--- config.mk ---
export PLATFORM = ihp-sg13g2
export DESIGN_NAME = rca_seq_ctrl
export DESIGN_NICKNAME = d
export VERILOG_FILES = /design/src/rtl/rca_pkg.sv /design/src/rtl/rca_nibble.sv /design/src/rtl/rca_seq_ctrl.sv
export SDC_FILE = /design/constraint.sdc
export NUM_CORES = 1
export LEC_CHECK = 0
export BUFFER_PORTS_ARGS = -buffer_cell sg13g2_buf_2
export CORE_MARGIN = 20
export CORE_UTILIZATION = 61
export CTS_BUF_LIST = sg13g2_buf_8
export CTS_CLUSTER_DIAMETER = 50
export DETAILED_ROUTE_END_ITERATION = 8
export PLACE_DENSITY = 0.95
export SLEW_MARGIN = 10
export SYNTH_ARGS = -nofsm -noshare
export SYNTH_HDL_FRONTEND = slang
export SYNTH_SLANG_ARGS = --single-unit
--- constraint.sdc ---
create_clock -name clk -period 3.5 [get_ports clk]
set_input_delay 0.7 -clock clk [delete_from_list [all_inputs] [get_ports clk]]
set_output_delay 0.7 -clock clk [all_outputs]
set_load 0.02 [all_outputs]
--- src/rtl/rca_pkg.sv ---
// rtl/rca_pkg.sv - shared types and constants for the sequential ripple-carry adder
package rca_pkg;

    localparam int NIB_W = 4;

    typedef enum logic [1:0] {
        ST_IDLE = 2'd0,
        ST_ADD  = 2'd1,
        ST_DONE = 2'd2
    } rca_state_t;

endpackage : rca_pkg

--- src/rtl/rca_nibble.sv ---
// rtl/rca_nibble.sv - combinational 4-bit ripple-carry adder slice
module rca_nibble (
    input  logic [3:0] a,
    input  logic [3:0] b,
    input  logic       cin,
    output logic [3:0] s,
    output logic       cout
);

    logic [4:0] c;

    // Explicit bit-by-bit ripple so the carry chain is visible in the netlist.
    always_comb begin
        c[0] = cin;
        for (int i = 0; i < 4; i++) begin
            s[i]     = a[i] ^ b[i] ^ c[i];
            c[i + 1] = (a[i] & b[i]) | (a[i] & c[i]) | (b[i] & c[i]);
        end
        cout = c[4];
    end

endmodule : rca_nibble

--- src/rtl/rca_seq_ctrl.sv ---
// rtl/rca_seq_ctrl.sv - W-bit adder built from one shared nibble adder, one nibble per cycle
module rca_seq_ctrl
    import rca_pkg::*;
#(
    parameter  int NIB = 4,
    localparam int W   = NIB_W * NIB
) (
    input  logic         clk,
    input  logic         rst_n,
    input  logic         start,
    input  logic [W-1:0] a,
    input  logic [W-1:0] b,
    input  logic         cin,
    output logic         busy,
    output logic         done,
    output logic [W-1:0] sum,
    output logic         cout,
    output logic         ovf
);

    localparam int                IDX_W    = $clog2(NIB);
    localparam logic [IDX_W-1:0]  LAST_IDX = IDX_W'(NIB - 1);

    rca_state_t       state;
    rca_state_t       next_state;
    logic [IDX_W-1:0] idx;
    logic             carry;
    logic [W-1:0]     op_a;
    logic [W-1:0]     op_b;
    logic             load;
    logic             step;
    logic             last;

    logic [3:0]       nib_a;
    logic [3:0]       nib_b;
    logic [3:0]       nib_s;
    logic             nib_cout;
    logic             ovf_next;

    assign nib_a = op_a[idx*NIB_W +: NIB_W];
    assign nib_b = op_b[idx*NIB_W +: NIB_W];
    assign last  = (idx == LAST_IDX);

    // Carry into the MSB is recovered from the top nibble's bit 3 sum.
    assign ovf_next = (nib_a[3] ^ nib_b[3] ^ nib_s[3]) ^ nib_cout;

    rca_nibble u_nibble (
        .a    (nib_a),
        .b    (nib_b),
        .cin  (carry),
        .s    (nib_s),
        .cout (nib_cout)
    );

    assign busy = (state == ST_ADD);
    assign done = (state == ST_DONE);

    // State register.
    always_ff @(posedge clk or negedge rst_n) begin
        if (!rst_n) begin
            state <= ST_IDLE;
        end else begin
            state <= next_state;
        end
    end

    // Next-state and datapath control; start during ADD is deliberately ignored.
    always_comb begin
        next_state = state;
        load       = 1'b0;
        step       = 1'b0;
        case (state)
            ST_IDLE: begin
                if (start) begin
                    load       = 1'b1;
                    next_state = ST_ADD;
                end
            end
            ST_ADD: begin
                step = 1'b1;
                if (last) begin
                    next_state = ST_DONE;
                end
            end
            ST_DONE: begin
                if (start) begin
                    load       = 1'b1;
                    next_state = ST_ADD;
                end else begin
                    next_state = ST_IDLE;
                end
            end
            default: begin
                next_state = ST_IDLE;
            end
        endcase
    end

    // Operand capture, nibble-wise sum write-back and final flag update.
    always_ff @(posedge clk or negedge rst_n) begin
        if (!rst_n) begin
            op_a  <= '0;
            op_b  <= '0;
            carry <= 1'b0;
            idx   <= '0;
            sum   <= '0;
            cout  <= 1'b0;
            ovf   <= 1'b0;
        end else if (load) begin
            op_a  <= a;
            op_b  <= b;
            carry <= cin;
            idx   <= '0;
        end else if (step) begin
            sum[idx*NIB_W +: NIB_W] <= nib_s;
            carry                   <= nib_cout;
            if (last) begin
                idx  <= '0;
                cout <= nib_cout;
                ovf  <= ovf_next;
            end else begin
                idx  <= idx + 1'b1;
            end
        end
    end

endmodule : rca_seq_ctrl
-- Word level (Yosys, flattened, before mapping)
Index checks and enable logic that the tools add are counted.
- output and inout bits: 20
- word-level logic and storage cells: 69
- bits in registers: 55
- bits of input ports: 36
- multiplexer cells: 13
- equality and inequality tests: 5
- bitwise logic cells: 31
- add/sub/neg operators: 2
- shift operators: 4
- reductions and logical operators: 6
- operators with widths (kind ; count):
    4-bit negator with 34-bit output ; 1
    4-bit by 34-bit variable shift with 16-bit output (first input constant) ; 1
    4-bit by 34-bit variable part select with 16-bit output ; 1
    16-bit by 5-bit variable part select with 4-bit output ; 2
    16-bit bitwise mux ; 1
    1-bit AND ; 12
    2-bit two-way mux ; 5
    1-bit XOR ; 10
    1-bit bitwise OR ; 8
    1-bit two-way mux ; 6
    2-bit case mux with 3 select lines ; 1
    2-bit equality test (second input constant) ; 2
    2-bit AND reduction ; 2
    3-bit AND reduction ; 1
    2-bit by 1-bit adder with 2-bit output (second input constant) ; 1
    2-bit by 1-bit equality test with 1-bit output (second input constant) ; 1
    2-bit zero test ; 1
    2-bit by 1-bit inequality test with 1-bit output (second input constant) ; 1
    2-bit inequality test (second input constant) ; 1
    2-bit nonzero test ; 1
    2-bit OR reduction ; 1
    1-bit inverter ; 1

-- Longest topological paths before layout
Gate-level depths: netlist of the first run.
- word-level depth: 15
- gate-level depth with buffers: 9
- depth with buffers taken out: 7

-- Modules after synthesis
From an unflattened synthesis of the first run, not the netlist that was laid out.
- cell total of the unflattened synthesis: 168
- area, all modules: 4517.7 µm²
- modules (own cells, without submodules) (module ; sequential area each (µm²) ; cells an instance ; instances ; area each (µm²)):
    rca_seq_ctrl ; 2694.4 ; 144 ; 1 ; 4249.3
    rca_nibble ; 0.0 ; 24 ; 1 ; 268.4

-- Worst setup path before layout of the first run
Ideal clock, no wire load.
- path type: input-to-reg
- from: input start
- to: register op_a[10]
- required time: 3.378 ns
- setup slack: 1.996 ns
- cell stages on the path: 4
- buffers on the path: 2
- data arrival time: 1.383 ns
- setup time: 0.122 ns
- cell sequence: nor2b_1 > buf_1 > buf_1 > mux2_1
- word-level cells in the longest chain between the ends: 2
- ends and longest elaborated chain (what ; line ; text):
    start, declared ; rca_seq_ctrl.sv:10 ; input logic start,
    1-bit two-way mux ; rca_seq_ctrl.sv:74, rca_seq_ctrl.sv:86 ;
    1-bit two-way mux ; - ;
    end signal, assigned ; rca_seq_ctrl.sv:102 ; op_a <= '0;
    end signal, assigned ; rca_seq_ctrl.sv:110 ; op_a <= a;
    end, declared ; rca_seq_ctrl.sv:28 ; logic [W-1:0] op_a;
Every way passes these cells.
A chain may end at the register's enable or synchronous reset.

-- Worst setup path in the final report of the first run
- from: register idx[1]
- to: register sum[10]
- word-level cells in the longest chain between the ends: 13
- elaborated cells between the ends (all ways): 29
- classes of those cells: add/sub (1); shift (4); mux (1); bitwise (23)
- ends and longest elaborated chain (what ; line ; text):
    start, declared ; rca_seq_ctrl.sv:26 ; logic [IDX_W-1:0] idx;
    start signal, assigned ; rca_seq_ctrl.sv:122 ; idx <= idx + 1'b1;
    16-bit by 5-bit variable part select with 4-bit output (on tied branches) ; rca_seq_ctrl.sv:40, rca_seq_ctrl.sv:41 ;
    1-bit AND ; rca_nibble.sv:17 ; c[i + 1] = (a[i] & b[i]) | (a[i] & c[i]) | (b[i] & c[i]);
    1-bit bitwise OR (2 in a row) ; rca_nibble.sv:17 ;
    1-bit AND ; rca_nibble.sv:17 ;
    1-bit bitwise OR (2 in a row) ; rca_nibble.sv:17 ;
    1-bit AND ; rca_nibble.sv:17 ;
    1-bit bitwise OR (2 in a row) ; rca_nibble.sv:17 ;
    1-bit XOR ; rca_nibble.sv:16 ; s[i] = a[i] ^ b[i] ^ c[i];
    4-bit by 34-bit variable part select with 16-bit output ; rca_seq_ctrl.sv:115 ; sum[idx*NIB_W +: NIB_W] <= nib_s;
    16-bit bitwise mux (*) ; rca_seq_ctrl.sv:115 ;
    end signal, assigned by index ; rca_seq_ctrl.sv:115 ;
    end, declared ; rca_seq_ctrl.sv:16 ; output logic [W-1:0] sum,
Every way passes the cells marked *; elsewhere a longest branch is shown, timed or not.

==> tab_implementation.tex, run 1 <==
\begin{tabular}{lr}
\hline
Metric & Value \\
\hline
\multicolumn{2}{l}{\textbf{Run status}} \\
Status & finished clean \\
\multicolumn{2}{l}{\textbf{Drt}} \\
Number of vias in the routed layout & 1958 \\
Antenna viol nets, final & 0 \\
Final wirelength & 8.99 mm \\
Detailed Routing Iterations Pass 1 & 4 \\
Number of DRC markers after the initial detailed-route iteration & 118 \\
WL per Instance & 30.5 µm \\
Via density per instance & 6.64 \\
Remaining routing DRC violations & 0 \\
\multicolumn{2}{l}{\textbf{Worst setup path}} \\
Data required time at the worst endpoint & 3.56 ns \\
R2R setup slack & 1.62 ns \\
Critical Path AT & 1.94 ns \\
Kind of start point of the critical path & flip-flop \\
Critical path start-end classification & flip-flop to flip-flop \\
Crit. Startpoint & idx[1]\$\_DFFE\_PN0P\_ \\
Delay of the slowest cell on the worst path & 0.26 ns \\
Series of cell instances along the critical path & buf\_1 -> buf\_1 -> mux4\_1 -> a21o\_2 -> nand3\_1 -> and2\_1 -> buf\_1 -> xnor2\_1 -> mux2\_1 \\
CP endpoint kind & flip-flop \\
Largest fanout on the critical path & 8 \\
Startpoint of the most critical register-to-register path & idx[1]\$\_DFFE\_PN0P\_ \\
Slowest stage cell on the critical path & sg13g2\_buf\_1 \\
Cell seen most often among critical-path stages & sg13g2\_buf\_1 \\
\multicolumn{2}{l}{\textbf{GRT}} \\
Total routing usage reported by global routing & 7.52\% \\
Number of antenna violations at the first check in global routing & 0 \\
Wire length of the first global-routing pass & 14.0 mm \\
Total gr overflow & 0 \\
Largest net degree at the start of global routing & 9 \\
Via count of the first global-routing pass & 2035 \\
\multicolumn{2}{l}{\textbf{Die}} \\
Starting utilization of the core area & 63.4\% \\
Core Area & 7800 µm² \\
Number of top-level pins & 56 \\
Floorplan die area & 16900 µm² \\
Std-Cell Rows & 23 \\
Number of well taps & 0 \\
Die extent in y & 130 µm \\
Chip width & 130 µm \\
\multicolumn{2}{l}{\textbf{Clock network}} \\
Number of buffers added for setup after CTS & 0 \\
Clock buffers created by TritonCTS & 9 \\
Number of buffers inserted by hold repair at cts & 0 \\
Longest Clk Path Bufs & 2 \\
TritonCTS clock tree & done \\
Num Clock Sinks & 55 \\
Depth of the CTS H-tree & 3 \\
Clock transition at path regs & 0.03 ns \\
Clock root cell & sg13g2\_buf\_8 \\
Resized cells post-CTS & 0 \\
Clock insertion delay at the later pin of the skew report & 0.17 ns \\
\multicolumn{2}{l}{\textbf{Timing}} \\
Summed negative setup slack over all endpoints & 0 ns \\
PnR worst setup slack & 1.62 ns \\
Final worst path period share & 53.7\% \\
Worst-Margin Slew & 0.431 ns \\
Number of max-slew violations in the final report & 0 \\
Fmax & 0.532 GHz \\
Worst slew margin & 82.8\% \\
Final hold viol count & 0 \\
Number of max-fanout violations in the final report & 0 \\
Unrepaired setup endpoints after global routing & false \\
Setup Viol. Count Final & 0 \\
Worst-case clock skew & 0.00323 ns \\
Post-layout min period & 1.88 ns \\
\multicolumn{2}{l}{\textbf{Synthesis}} \\
Flop and latch count out of synthesis & 55 \\
Total number of yosys warnings & 1 \\
Prevailing post-synth register cell & sg13g2\_dfrbpq\_1 \\
Number of instances in the synthesized netlist & 221 \\
Sequential cell area fraction in the yosys report & 54.4\% \\
Netlist Area Pre-Place & 4950 µm² \\
Post-Synthesis Net Count & 257 \\
Mean cell area of the mapped netlist & 22.4 µm² \\
Count of unique library cells instantiated by Yosys & 28 \\
\multicolumn{2}{l}{\textbf{Cells and area}} \\
Highest-count cells in the layout ignoring fill and taps & 55 x sg13g2\_dfrbpq\_1, 55 x sg13g2\_buf\_2, 45 x sg13g2\_mux2\_1 \\
Layout cell share with drive strength beyond 1 & 22.0\% \\
Relative area change from synthesis to final layout & 14.4\% \\
Number of filler cells placed in the layout & 325 \\
Total number of nets in the final design & 332 \\
Diodes inserted & 0 \\
\multicolumn{2}{l}{\textbf{Place}} \\
I/O Buffers & 55 \\
Placement Setup Slack & 1.65 ns \\
Gp weighted congestion & 0.532 \\
Final HPWL from detailed placement & 7.14 mm \\
\multicolumn{2}{l}{\textbf{Worst hold path}} \\
Tightest Hold Check Type & flip-flop to flip-flop \\
Critical hold path startpoint & cout\$\_DFFE\_PN0P\_ \\
\multicolumn{2}{l}{\textbf{Flow run}} \\
Number of max-cap violations & 0 \\
\hline
\end{tabular}
-- worst paths after layout --
path | endpoint | depth (start not counted)
worst max-delay path | sum[10]$_DFFE_PN0P_ | 9
max in group asynchronous | op_b[8]$_DFFE_PN0P_ | 4
worst min register to register | cout$_DFFE_PN0P_ | 2
worst min-delay path | cout$_DFFE_PN0P_ | 2
min in group asynchronous | op_b[10]$_DFFE_PN0P_ | 1
worst max register to register | sum[10]$_DFFE_PN0P_ | 9
-- cell usage after synthesis, types with 3 or more instances --
library cell / n / area, µm²
sg13g2_and2_1: 3 / 27.2
sg13g2_dfrbpq_1: 55 / 2690
sg13g2_mux2_1: 45 / 816
sg13g2_a221oi_1: 6 / 87.1
sg13g2_or2_1: 5 / 45.4
sg13g2_nor3_1: 10 / 90.7
sg13g2_nor4_1: 5 / 54.4
sg13g2_mux4_1: 8 / 305
sg13g2_nand3_1: 12 / 109
sg13g2_nor2_1: 11 / 79.8
sg13g2_a21oi_1: 3 / 27.2
sg13g2_a21o_1: 4 / 50.8
sg13g2_buf_1: 12 / 87.1
sg13g2_nand2_1: 8 / 58.1
sg13g2_o21ai_1: 6 / 54.4
sg13g2_xnor2_1: 6 / 87.1
sg13g2_inv_1: 5 / 27.2
-- metrics by stage --
step / cell area (µm²) / hold WS (ns) / instances / util, %
global placement: 5440 / 0.274 / 285 / 69.8
floorplan: 4950 / 0.299 / 221 / -
finish: 5660 / 0.297 / 295 / 72.5
global route: 5660 / 0.313 / 295 / 72.5
detailed placement: 5440 / 0.280 / 285 / 69.8
CTS: 5660 / 0.294 / 295 / 72.5
-- critical path: cells and delay by family (launching register included) --
kind	cells	cell delay (ns)
AO/OA/AOI/OAI	1	0.16
XOR/XNOR	1	0.19
buffers and inverters	3	0.61
flip-flops	1	0.24
multiplexers	2	0.35
AND/OR/NAND/NOR	2	0.21
-- kinds of logic (layout without fill, tap and decap cells) --
| logic type | Yosys count | count (layout) | share of synthesized area, % |
|---|---|---|---|
| AO/OA/AOI/OAI | 21 | 21 | 4.95 |
| XOR/XNOR | 8 | 8 | 2.35 |
| buffers and inverters | 22 | 96 | 4.47 |
| flip-flops | 55 | 55 | 54.4 |
| multiplexers | 53 | 53 | 22.7 |
| AND/OR/NAND/NOR | 62 | 62 | 11.1 |
-- routing by layer --
metal	wire (µm)	part of all wire (%)	global-route usage [%]	vias to the layer above
Metal4	380	4.2	0.0831	2
Metal3	3940	44	11.7	64
Metal5	2	0.022	0	-
Metal2	4660	52	19.2	888
Metal1	-	-	-	1004
-- layout make-up --
class | instances | area [µm²] | area share (%)
clock buffer | 9 | 212 | 3.75
clock inverter | 1 | 5.44 | 0.0962
multi-input combinational | 144 | 2030 | 35.9
inverter | 5 | 27.2 | 0.481
sequential | 55 | 2690 | 47.6
timing repair buffer | 81 | 688 | 12.1
-- sequential cells by signal, indices dropped and copies added (netlist names) --
signal	cells
state	2
ovf	1
carry	1
sum	16
op_a	16
op_b	16
idx	2
cout	1
Power of run 1 is not shown: default switching activity piles up to over one toggle a cycle in this logic, so the estimate is an artifact.
==> run 2, diff against run 1 <==
Settings changed: ABC_AREA from default to 1, CORE_UTILIZATION 61 to 50, PLACE_DENSITY 0.95 to 0.85.
Clock period 3.5 ns to 1.7 ns, I/O delays scaled along.
==> run 2 against run 1 <==
Count of clock-buffer cells in the layout stayed put; sequential cell count unchanged; critical path depth up 4; non-clock buffer count down 7; synthesized cell count is 2.3% lower; worst hold slack better by 0.0024 ns; cell area decreased by 6.9%; clock skew increased by 0.0023 ns; global-route usage is 1.3 points lower.
==> tab_implementation.tex, run 2 <==
\begin{tabular}{lr}
\hline
Metric & Value \\
\hline
\multicolumn{2}{l}{\textbf{Worst hold path}} \\
Critical hold path startpoint & op\_a[6]\$\_DFFE\_PN0P\_ (was cout\$\_DFFE\_PN0P\_) \\
Tightest Hold Check Type & flip-flop to flip-flop (unchanged) \\
\multicolumn{2}{l}{\textbf{Drt}} \\
WL per Instance & 26.6 µm (was 30.5 µm) \\
Uppermost routed layer & Metal4 (was Metal5) \\
Remaining routing DRC violations & 0 (unchanged) \\
Number of vias in the routed layout & 1732 (was 1958) \\
Number of DRC markers after the initial detailed-route iteration & 108 (was 118) \\
Amount of wire on Metal3 after detailed routing & 3.68 mm (was 3.94 mm) \\
Via density per instance & 5.89 (was 6.64) \\
Detail Route Metal4 WL & 135 µm (was 380 µm) \\
Detailed Routing Iterations Pass 1 & 4 (unchanged) \\
Post-route Metal2 wirelength & 4.02 mm (was 4.66 mm) \\
Antenna viol nets, final & 0 (unchanged) \\
Final wirelength & 7.83 mm (was 8.99 mm) \\
\multicolumn{2}{l}{\textbf{Synthesis}} \\
Netlist Area Pre-Place & 4480 µm² (was 4950 µm²) \\
Cell taking the most area after synthesis & sg13g2\_dfrbpq\_1 (unchanged) \\
Prevailing post-synth register cell & sg13g2\_dfrbpq\_1 (unchanged) \\
Sequential cell area fraction in the yosys report & 60.2\% (was 54.4\%) \\
Flop and latch count out of synthesis & 55 (unchanged) \\
Total number of yosys warnings & 1 (unchanged) \\
Mean cell area of the mapped netlist & 20.7 µm² (was 22.4 µm²) \\
Post-Synthesis Net Count & 252 (was 257) \\
Proportion of netlist area held by the largest area contributor & 60.2\% (was 54.4\%) \\
Synth top area cells & sg13g2\_dfrbpq\_1 60\%, sg13g2\_mux2\_1 15\%, sg13g2\_nand2\_1 3.7\% (was sg13g2\_dfrbpq\_1 54\%, sg13g2\_mux2\_1 16\%, sg13g2\_mux4\_1 6.2\%) \\
Count of unique library cells instantiated by Yosys & 22 (was 28) \\
Most numerous cell in the Yosys netlist & sg13g2\_dfrbpq\_1 (unchanged) \\
Number of instances in the synthesized netlist & 216 (was 221) \\
Commonest cells post-synth & 55 x sg13g2\_dfrbpq\_1, 38 x sg13g2\_mux2\_1, 23 x sg13g2\_nand2\_1 (was 55 x sg13g2\_dfrbpq\_1, 45 x sg13g2\_mux2\_1, 12 x sg13g2\_buf\_1, 12 x sg13g2\_nand3\_1, 11 x sg13g2\_nor2\_1) \\
\multicolumn{2}{l}{\textbf{Timing}} \\
Final worst path period share & 88.5\% (was 53.7\%) \\
Unrepaired setup endpoints after global routing & false (unchanged) \\
Setup Viol. Count Final & 0 (unchanged) \\
Fmax & 0.665 GHz (was 0.532 GHz) \\
Worst slew margin & 87.3\% (was 82.8\%) \\
Summed negative setup slack over all endpoints & 0 ns (unchanged) \\
Number of max-fanout violations in the final report & 0 (unchanged) \\
Final hold viol count & 0 (unchanged) \\
Worst-Margin Slew & 0.319 ns (was 0.431 ns) \\
Post-layout min period & 1.50 ns (was 1.88 ns) \\
Worst-case clock skew & 0.00551 ns (was 0.00323 ns) \\
Number of max-slew violations in the final report & 0 (unchanged) \\
\multicolumn{2}{l}{\textbf{Die}} \\
Number of top-level pins & 56 (unchanged) \\
Die extent in y & 135 µm (was 130 µm) \\
Chip width & 135 µm (was 130 µm) \\
Core Area & 8530 µm² (was 7800 µm²) \\
Number of well taps & 0 (unchanged) \\
Floorplan die area & 18100 µm² (was 16900 µm²) \\
Starting utilization of the core area & 52.4\% (was 63.4\%) \\
Std-Cell Rows & 24 (was 23) \\
\multicolumn{2}{l}{\textbf{Worst setup path}} \\
Kind of start point of the critical path & flip-flop (unchanged) \\
Delay of the slowest cell on the worst path & 0.23 ns (was 0.26 ns) \\
Cell seen most often among critical-path stages & sg13g2\_nand2\_2 (was sg13g2\_buf\_1) \\
Startpoint of the most critical register-to-register path & idx[1]\$\_DFFE\_PN0P\_ (unchanged) \\
Slowest stage cell on the critical path & sg13g2\_dfrbpq\_2 (was sg13g2\_buf\_1) \\
Critical Path AT & 1.55 ns (was 1.94 ns) \\
Critical path start-end classification & flip-flop to flip-flop (unchanged) \\
Crit. Startpoint & idx[1]\$\_DFFE\_PN0P\_ (unchanged) \\
Largest fanout on the critical path & 8 (unchanged) \\
CP endpoint kind & flip-flop (unchanged) \\
Data required time at the worst endpoint & 1.74 ns (was 3.56 ns) \\
Series of cell instances along the critical path & buf\_1 -> nor2\_2 -> nand2\_2 -> nand2\_2 -> nor2\_1 -> nand2\_1 -> nand2\_2 -> nand3\_1 -> nand2\_2 -> nand3\_1 -> nand2\_1 -> xor2\_1 -> a21oi\_1 (was buf\_1 -> buf\_1 -> mux4\_1 -> a21o\_2 -> nand3\_1 -> and2\_1 -> buf\_1 -> xnor2\_1 -> mux2\_1) \\
\multicolumn{2}{l}{\textbf{GRT}} \\
Wire length of the first global-routing pass & 12.0 mm (was 14.0 mm) \\
Total routing usage reported by global routing & 6.24\% (was 7.52\%) \\
Largest net degree at the start of global routing & 9 (unchanged) \\
Number of antenna violations at the first check in global routing & 0 (unchanged) \\
Total gr overflow & 0 (unchanged) \\
Via count of the first global-routing pass & 1891 (was 2035) \\
\multicolumn{2}{l}{\textbf{Cells and area}} \\
Layout cell share with drive strength beyond 1 & 27.9\% (was 22.0\%) \\
Leading cell type in the layout, fill and taps excluded & sg13g2\_buf\_2 \\
Combined area of the multi-input logic cells & 1620 µm² (was 2030 µm²) \\
Largest registers & op\_a (16), op\_b (16), sum (16) (unchanged) \\
Diodes inserted & 0 (unchanged) \\
Number of filler cells placed in the layout & 429 (was 325) \\
Storage cell area & 2700 µm² (was 2690 µm²) \\
Relative area change from synthesis to final layout & 17.8\% (was 14.4\%) \\
Highest-count cells in the layout ignoring fill and taps & 58 x sg13g2\_buf\_2, 54 x sg13g2\_dfrbpq\_1, 38 x sg13g2\_mux2\_1 (was 55 x sg13g2\_dfrbpq\_1, 55 x sg13g2\_buf\_2, 45 x sg13g2\_mux2\_1) \\
Total number of nets in the final design & 331 (was 332) \\
\multicolumn{2}{l}{\textbf{Place}} \\
I/O Buffers & 55 (unchanged) \\
Final HPWL from detailed placement & 6.25 mm (was 7.14 mm) \\
Gp weighted congestion & 0.515 (was 0.532) \\
\multicolumn{2}{l}{\textbf{Clock network}} \\
Clock insertion delay at the later pin of the skew report & 0.18 ns (was 0.17 ns) \\
Clock buffers created by TritonCTS & 9 (unchanged) \\
Clock transition at path regs & 0.03 ns (about the same) \\
Longest Clk Path Bufs & 2 (unchanged) \\
TritonCTS clock tree & done (unchanged) \\
Clock root cell & sg13g2\_buf\_8 (unchanged) \\
Depth of the CTS H-tree & 3 (unchanged) \\
Num Clock Sinks & 55 (unchanged) \\
\multicolumn{2}{l}{\textbf{Run status}} \\
Status & finished clean (unchanged) \\
\multicolumn{2}{l}{\textbf{Flow run}} \\
Number of max-cap violations & 0 (unchanged) \\
\hline
\end{tabular}
==> run 2: changes by cell type in the layout (fill, tap and decap cells not counted), sizes merged, moves of 4 or more <==
cell    change
inv        +10
nor4        -5
a21oi      +10
a22oi       +7
xnor2       -4
buf         -7
a221oi      -5
mux2        -7
nor2        +8
nand2      +23
or2         -4
nor3        -8
mux4        -8
a21o        -4
==> run 2: critical path, delay by kind of cell (launching register included) <==
family | cells | cell delay [ns]
AND/OR/NAND/NOR | 10 | 0.73
flip-flops | 1 | 0.23
AO/OA/AOI/OAI | 1 | 0.10
buffers and inverters | 1 | 0.11
XOR/XNOR | 1 | 0.20
==> run 2: kinds of logic after synthesis <==
kind of cell | Yosys count | synth area share, %
simple gates | 68 | 12.8
xor+xnor | 4 | 1.30
compound gates | 30 | 6.60
mux | 38 | 15.4
flops | 55 | 60.2
buf+inv | 21 | 3.69
==> run 2: stage by stage <==
stage	setup slack [ns]	hold WS, ns	utilization (%)	instance area [µm²]	std cells
after floorplan	0.434	0.271	-	4480	216
after global placement	0.254	0.291	59.2	5050	284
after detailed placement	0.176	0.289	59.2	5050	284
after CTS	0.151	0.297	61.8	5270	294
after global routing	0.0593	0.304	61.8	5270	294
final	0.196	0.300	61.8	5270	294
==> run 2: layout make-up <==
class	instances	area share, %
flip-flops and latches	55	51.1
repair buffers	74	12.5
clock inverters	1	0.103
clock buffers	9	4.03
inverters	15	1.58
multi-input cells	140	30.7
==> run 2: what timing repair did <==
action	4_1_cts	5_1_grt
hold buffers	0	0
endpoints found under the setup margin	0	1
resized for setup	0	1
setup buffers	0	0
==> run 2: final timing paths <==
check                                           end  slack (ns)  depth (start not counted)
worst min-delay path            op_a[6]$_DFFE_PN0P_        0.30                          2
max in group asynchronous       sum[13]$_DFFE_PN0P_        0.83                          3
worst max-delay path             sum[2]$_DFFE_PN0P_        0.20                         13
worst max register to register   sum[2]$_DFFE_PN0P_        0.20                         13
min in group asynchronous       op_a[7]$_DFFE_PN0P_        0.38                          1
worst min register to register  op_a[6]$_DFFE_PN0P_        0.30                          2
==> run 2: metal layers <==
layer	up-vias	track usage [%]
Metal5	-	0
Metal4	0	0.0793
Metal3	25	10.1
Metal2	771	15.4
Metal1	936	-
Power of run 2 is left out for the same reason.
==> run 3, diff against run 2 <==
Settings changed: ABC_AREA 1 to default, CORE_UTILIZATION 50 to 51.
==> run 3 against run 2 <==
First-iteration DRC count down 2.8%; via count grew 11%; wire length grew 9.4%; largest cell class unchanged.
==> tab_implementation.tex, run 3 (synthesis results as in run 1) <==
\begin{tabular}{lr}
\hline
Metric & Value \\
\hline
\multicolumn{2}{l}{\textbf{Die}} \\
Die extent in y & 139 µm (was 135 µm) \\
Chip width & 139 µm (was 135 µm) \\
Starting utilization of the core area & 53.5\% (was 52.4\%) \\
Floorplan die area & 19200 µm² (was 18100 µm²) \\
Number of top-level pins & 56 (unchanged) \\
Core Area & 9250 µm² (was 8530 µm²) \\
Number of well taps & 0 (unchanged) \\
Std-Cell Rows & 25 (was 24) \\
\multicolumn{2}{l}{\textbf{Timing}} \\
Post-layout min period & 1.54 ns (was 1.50 ns) \\
Number of max-slew violations in the final report & 0 (unchanged) \\
Setup Viol. Count Final & 0 (unchanged) \\
Summed negative setup slack over all endpoints & 0 ns (unchanged) \\
Worst-Margin Slew & 0.291 ns (was 0.319 ns) \\
Number of max-fanout violations in the final report & 0 (unchanged) \\
Final worst path period share & 90.3\% (was 88.5\%) \\
Worst slew margin & 88.4\% (was 87.3\%) \\
Final hold viol count & 0 (unchanged) \\
Unrepaired setup endpoints after global routing & false (unchanged) \\
Worst-case clock skew & 0.00324 ns (was 0.00551 ns) \\
Fmax & 0.651 GHz (was 0.665 GHz) \\
\multicolumn{2}{l}{\textbf{Drt}} \\
WL per Instance & 28.4 µm (was 26.6 µm) \\
Number of vias in the routed layout & 1929 (was 1732) \\
Remaining routing DRC violations & 0 (unchanged) \\
Via density per instance & 6.39 (was 5.89) \\
Final wirelength & 8.56 mm (was 7.83 mm) \\
Number of DRC markers after the initial detailed-route iteration & 105 (was 108) \\
Antenna viol nets, final & 0 (unchanged) \\
Detailed Routing Iterations Pass 1 & 4 (unchanged) \\
\multicolumn{2}{l}{\textbf{Cells and area}} \\
Total number of nets in the final design & 339 (was 331) \\
Storage cell area & 2700 µm² (unchanged) \\
Diodes inserted & 0 (unchanged) \\
Layout cell share with drive strength beyond 1 & 23.8\% (was 27.9\%) \\
Utilization of the core after routing & 61.9\% (was 61.8\%) \\
Number of filler cells placed in the layout & 467 (was 429) \\
Highest-count cells in the layout ignoring fill and taps & 61 x sg13g2\_buf\_2, 54 x sg13g2\_dfrbpq\_1, 45 x sg13g2\_mux2\_1 (was 58 x sg13g2\_buf\_2, 54 x sg13g2\_dfrbpq\_1, 38 x sg13g2\_mux2\_1) \\
Relative area change from synthesis to final layout & 15.7\% (was 17.8\%) \\
Combined area of the multi-input logic cells & 2030 µm² (was 1620 µm²) \\
Leading cell type in the layout, fill and taps excluded & sg13g2\_buf\_2 (unchanged) \\
Largest registers & op\_a (16), op\_b (16), sum (16) (unchanged) \\
\multicolumn{2}{l}{\textbf{Clock network}} \\
Clock transition at path regs & 0.03 ns (about the same) \\
TritonCTS clock tree & done (unchanged) \\
Clock insertion delay at the later pin of the skew report & 0.17 ns (was 0.18 ns) \\
Num Clock Sinks & 55 (unchanged) \\
Longest Clk Path Bufs & 2 (unchanged) \\
Clock buffers created by TritonCTS & 9 (unchanged) \\
Clock root cell & sg13g2\_buf\_8 (unchanged) \\
Depth of the CTS H-tree & 3 (unchanged) \\
Number of buffers inserted by hold repair at cts & 0 (unchanged) \\
\multicolumn{2}{l}{\textbf{Worst setup path}} \\
Largest fanout on the critical path & 8 (unchanged) \\
Data required time at the worst endpoint & 1.75 ns (was 1.74 ns) \\
CP endpoint kind & flip-flop (unchanged) \\
Kind of start point of the critical path & flip-flop (unchanged) \\
Cell depth of the worst flop-to-flop path & 7 (was 13) \\
Critical path endpoint & sum[11]\$\_DFFE\_PN0P\_ (was sum[2]\$\_DFFE\_PN0P\_) \\
Critical Path AT & 1.58 ns (was 1.55 ns) \\
Crit. Startpoint & idx[0]\$\_DFFE\_PN0P\_ (was idx[1]\$\_DFFE\_PN0P\_) \\
R2R setup slack & 0.16 ns (was 0.20 ns) \\
Reg-to-reg endpoint & sum[11]\$\_DFFE\_PN0P\_ (was sum[2]\$\_DFFE\_PN0P\_) \\
Critical path start-end classification & flip-flop to flip-flop (unchanged) \\
Startpoint of the most critical register-to-register path & idx[0]\$\_DFFE\_PN0P\_ (was idx[1]\$\_DFFE\_PN0P\_) \\
\multicolumn{2}{l}{\textbf{GRT}} \\
Number of antenna violations at the first check in global routing & 0 (unchanged) \\
Via count of the first global-routing pass & 1952 (was 1891) \\
Largest net degree at the start of global routing & 9 (unchanged) \\
Wire length of the first global-routing pass & 13.0 mm (was 12.0 mm) \\
Total routing usage reported by global routing & 6.15\% (was 6.24\%) \\
Total gr overflow & 0 (unchanged) \\
\multicolumn{2}{l}{\textbf{Place}} \\
Final HPWL from detailed placement & 6.81 mm (was 6.25 mm) \\
Gp weighted congestion & 0.522 (was 0.515) \\
I/O Buffers & 55 (unchanged) \\
\multicolumn{2}{l}{\textbf{Flow run}} \\
Number of max-cap violations & 0 (unchanged) \\
\multicolumn{2}{l}{\textbf{Run status}} \\
Status & finished clean (unchanged) \\
\multicolumn{2}{l}{\textbf{Worst hold path}} \\
Tightest Hold Check Type & flip-flop to flip-flop (unchanged) \\
\hline
\end{tabular}
[run 3: changes by cell type in the layout (fill, tap and decap cells not counted), moves of 6 or more]
cell            previous run  this run
sg13g2_a21oi_1            13         3
sg13g2_a22oi_1             8         1
sg13g2_buf_1              15        27
sg13g2_inv_1              15         6
sg13g2_mux2_1             38        45
sg13g2_mux4_1              0         8
sg13g2_nand2_1            23         8
sg13g2_nand2_2             8         0
sg13g2_nor2_1             17        11
sg13g2_nor3_1              2        10
[run 3: cell type report]
type,count,area share (%)
Clock buffer,9,3.71
Sequential cell,55,47.1
Clock inverter,1,0.0951
Inverter,5,0.475
Multi-Input combinational cell,144,35.5
Timing Repair Buffer,88,13.1
[run 3: metal layers]
metal   share of wire, %  GRT usage (%)  wire [µm]
Metal4               4.4              0        381
Metal3                47           9.90       4010
Metal2                49           15.3       4170
Metal5                 0              0          0
[run 3: worst min path at each step]
stage / cells past startpoint / endpoint / start / slack, ns
after floorplan: 1 / op_b[11]$_DFFE_PN0P_ / op_b[11]$_DFFE_PN0P_ / 0.30
after global placement: 2 / cout$_DFFE_PN0P_ / cout$_DFFE_PN0P_ / 0.28
after detailed placement: 2 / cout$_DFFE_PN0P_ / cout$_DFFE_PN0P_ / 0.29
after CTS: 2 / cout$_DFFE_PN0P_ / cout$_DFFE_PN0P_ / 0.30
after global routing: 2 / cout$_DFFE_PN0P_ / cout$_DFFE_PN0P_ / 0.31
final: 2 / cout$_DFFE_PN0P_ / cout$_DFFE_PN0P_ / 0.30
[run 3: per-stage QoR]
step / cells / hold slack [ns] / setup WS [ns] / instance area [µm²]
5_1_grt: 302 / 0.310 / 0.0696 / 5720
3_5_place_dp: 290 / 0.288 / 0.0188 / 5490
2_1_floorplan: 221 / 0.299 / 0.376 / 4950
3_3_place_gp: 289 / 0.280 / 0.190 / 5480
6_report: 302 / 0.297 / 0.164 / 5720
4_1_cts: 300 / 0.298 / 0.00313 / 5710
[run 3: critical path, cell delays in order (launching register included)]
cell and delay, ns:
sg13g2_dfrbpq_1 0.33, sg13g2_mux4_1 0.33, sg13g2_a21o_2 0.16, sg13g2_nand3_1 0.10, sg13g2_and2_1 0.13, sg13g2_buf_1 0.17
sg13g2_a21o_1 0.12, sg13g2_nand3_1 0.07
[run 3: timing repair]
item,4_1_cts,5_1_grt
setup endpoints to repair,0,3
gates resized for setup,0,1
setup buffers,0,2
Power of run 3 is left out for the same reason.
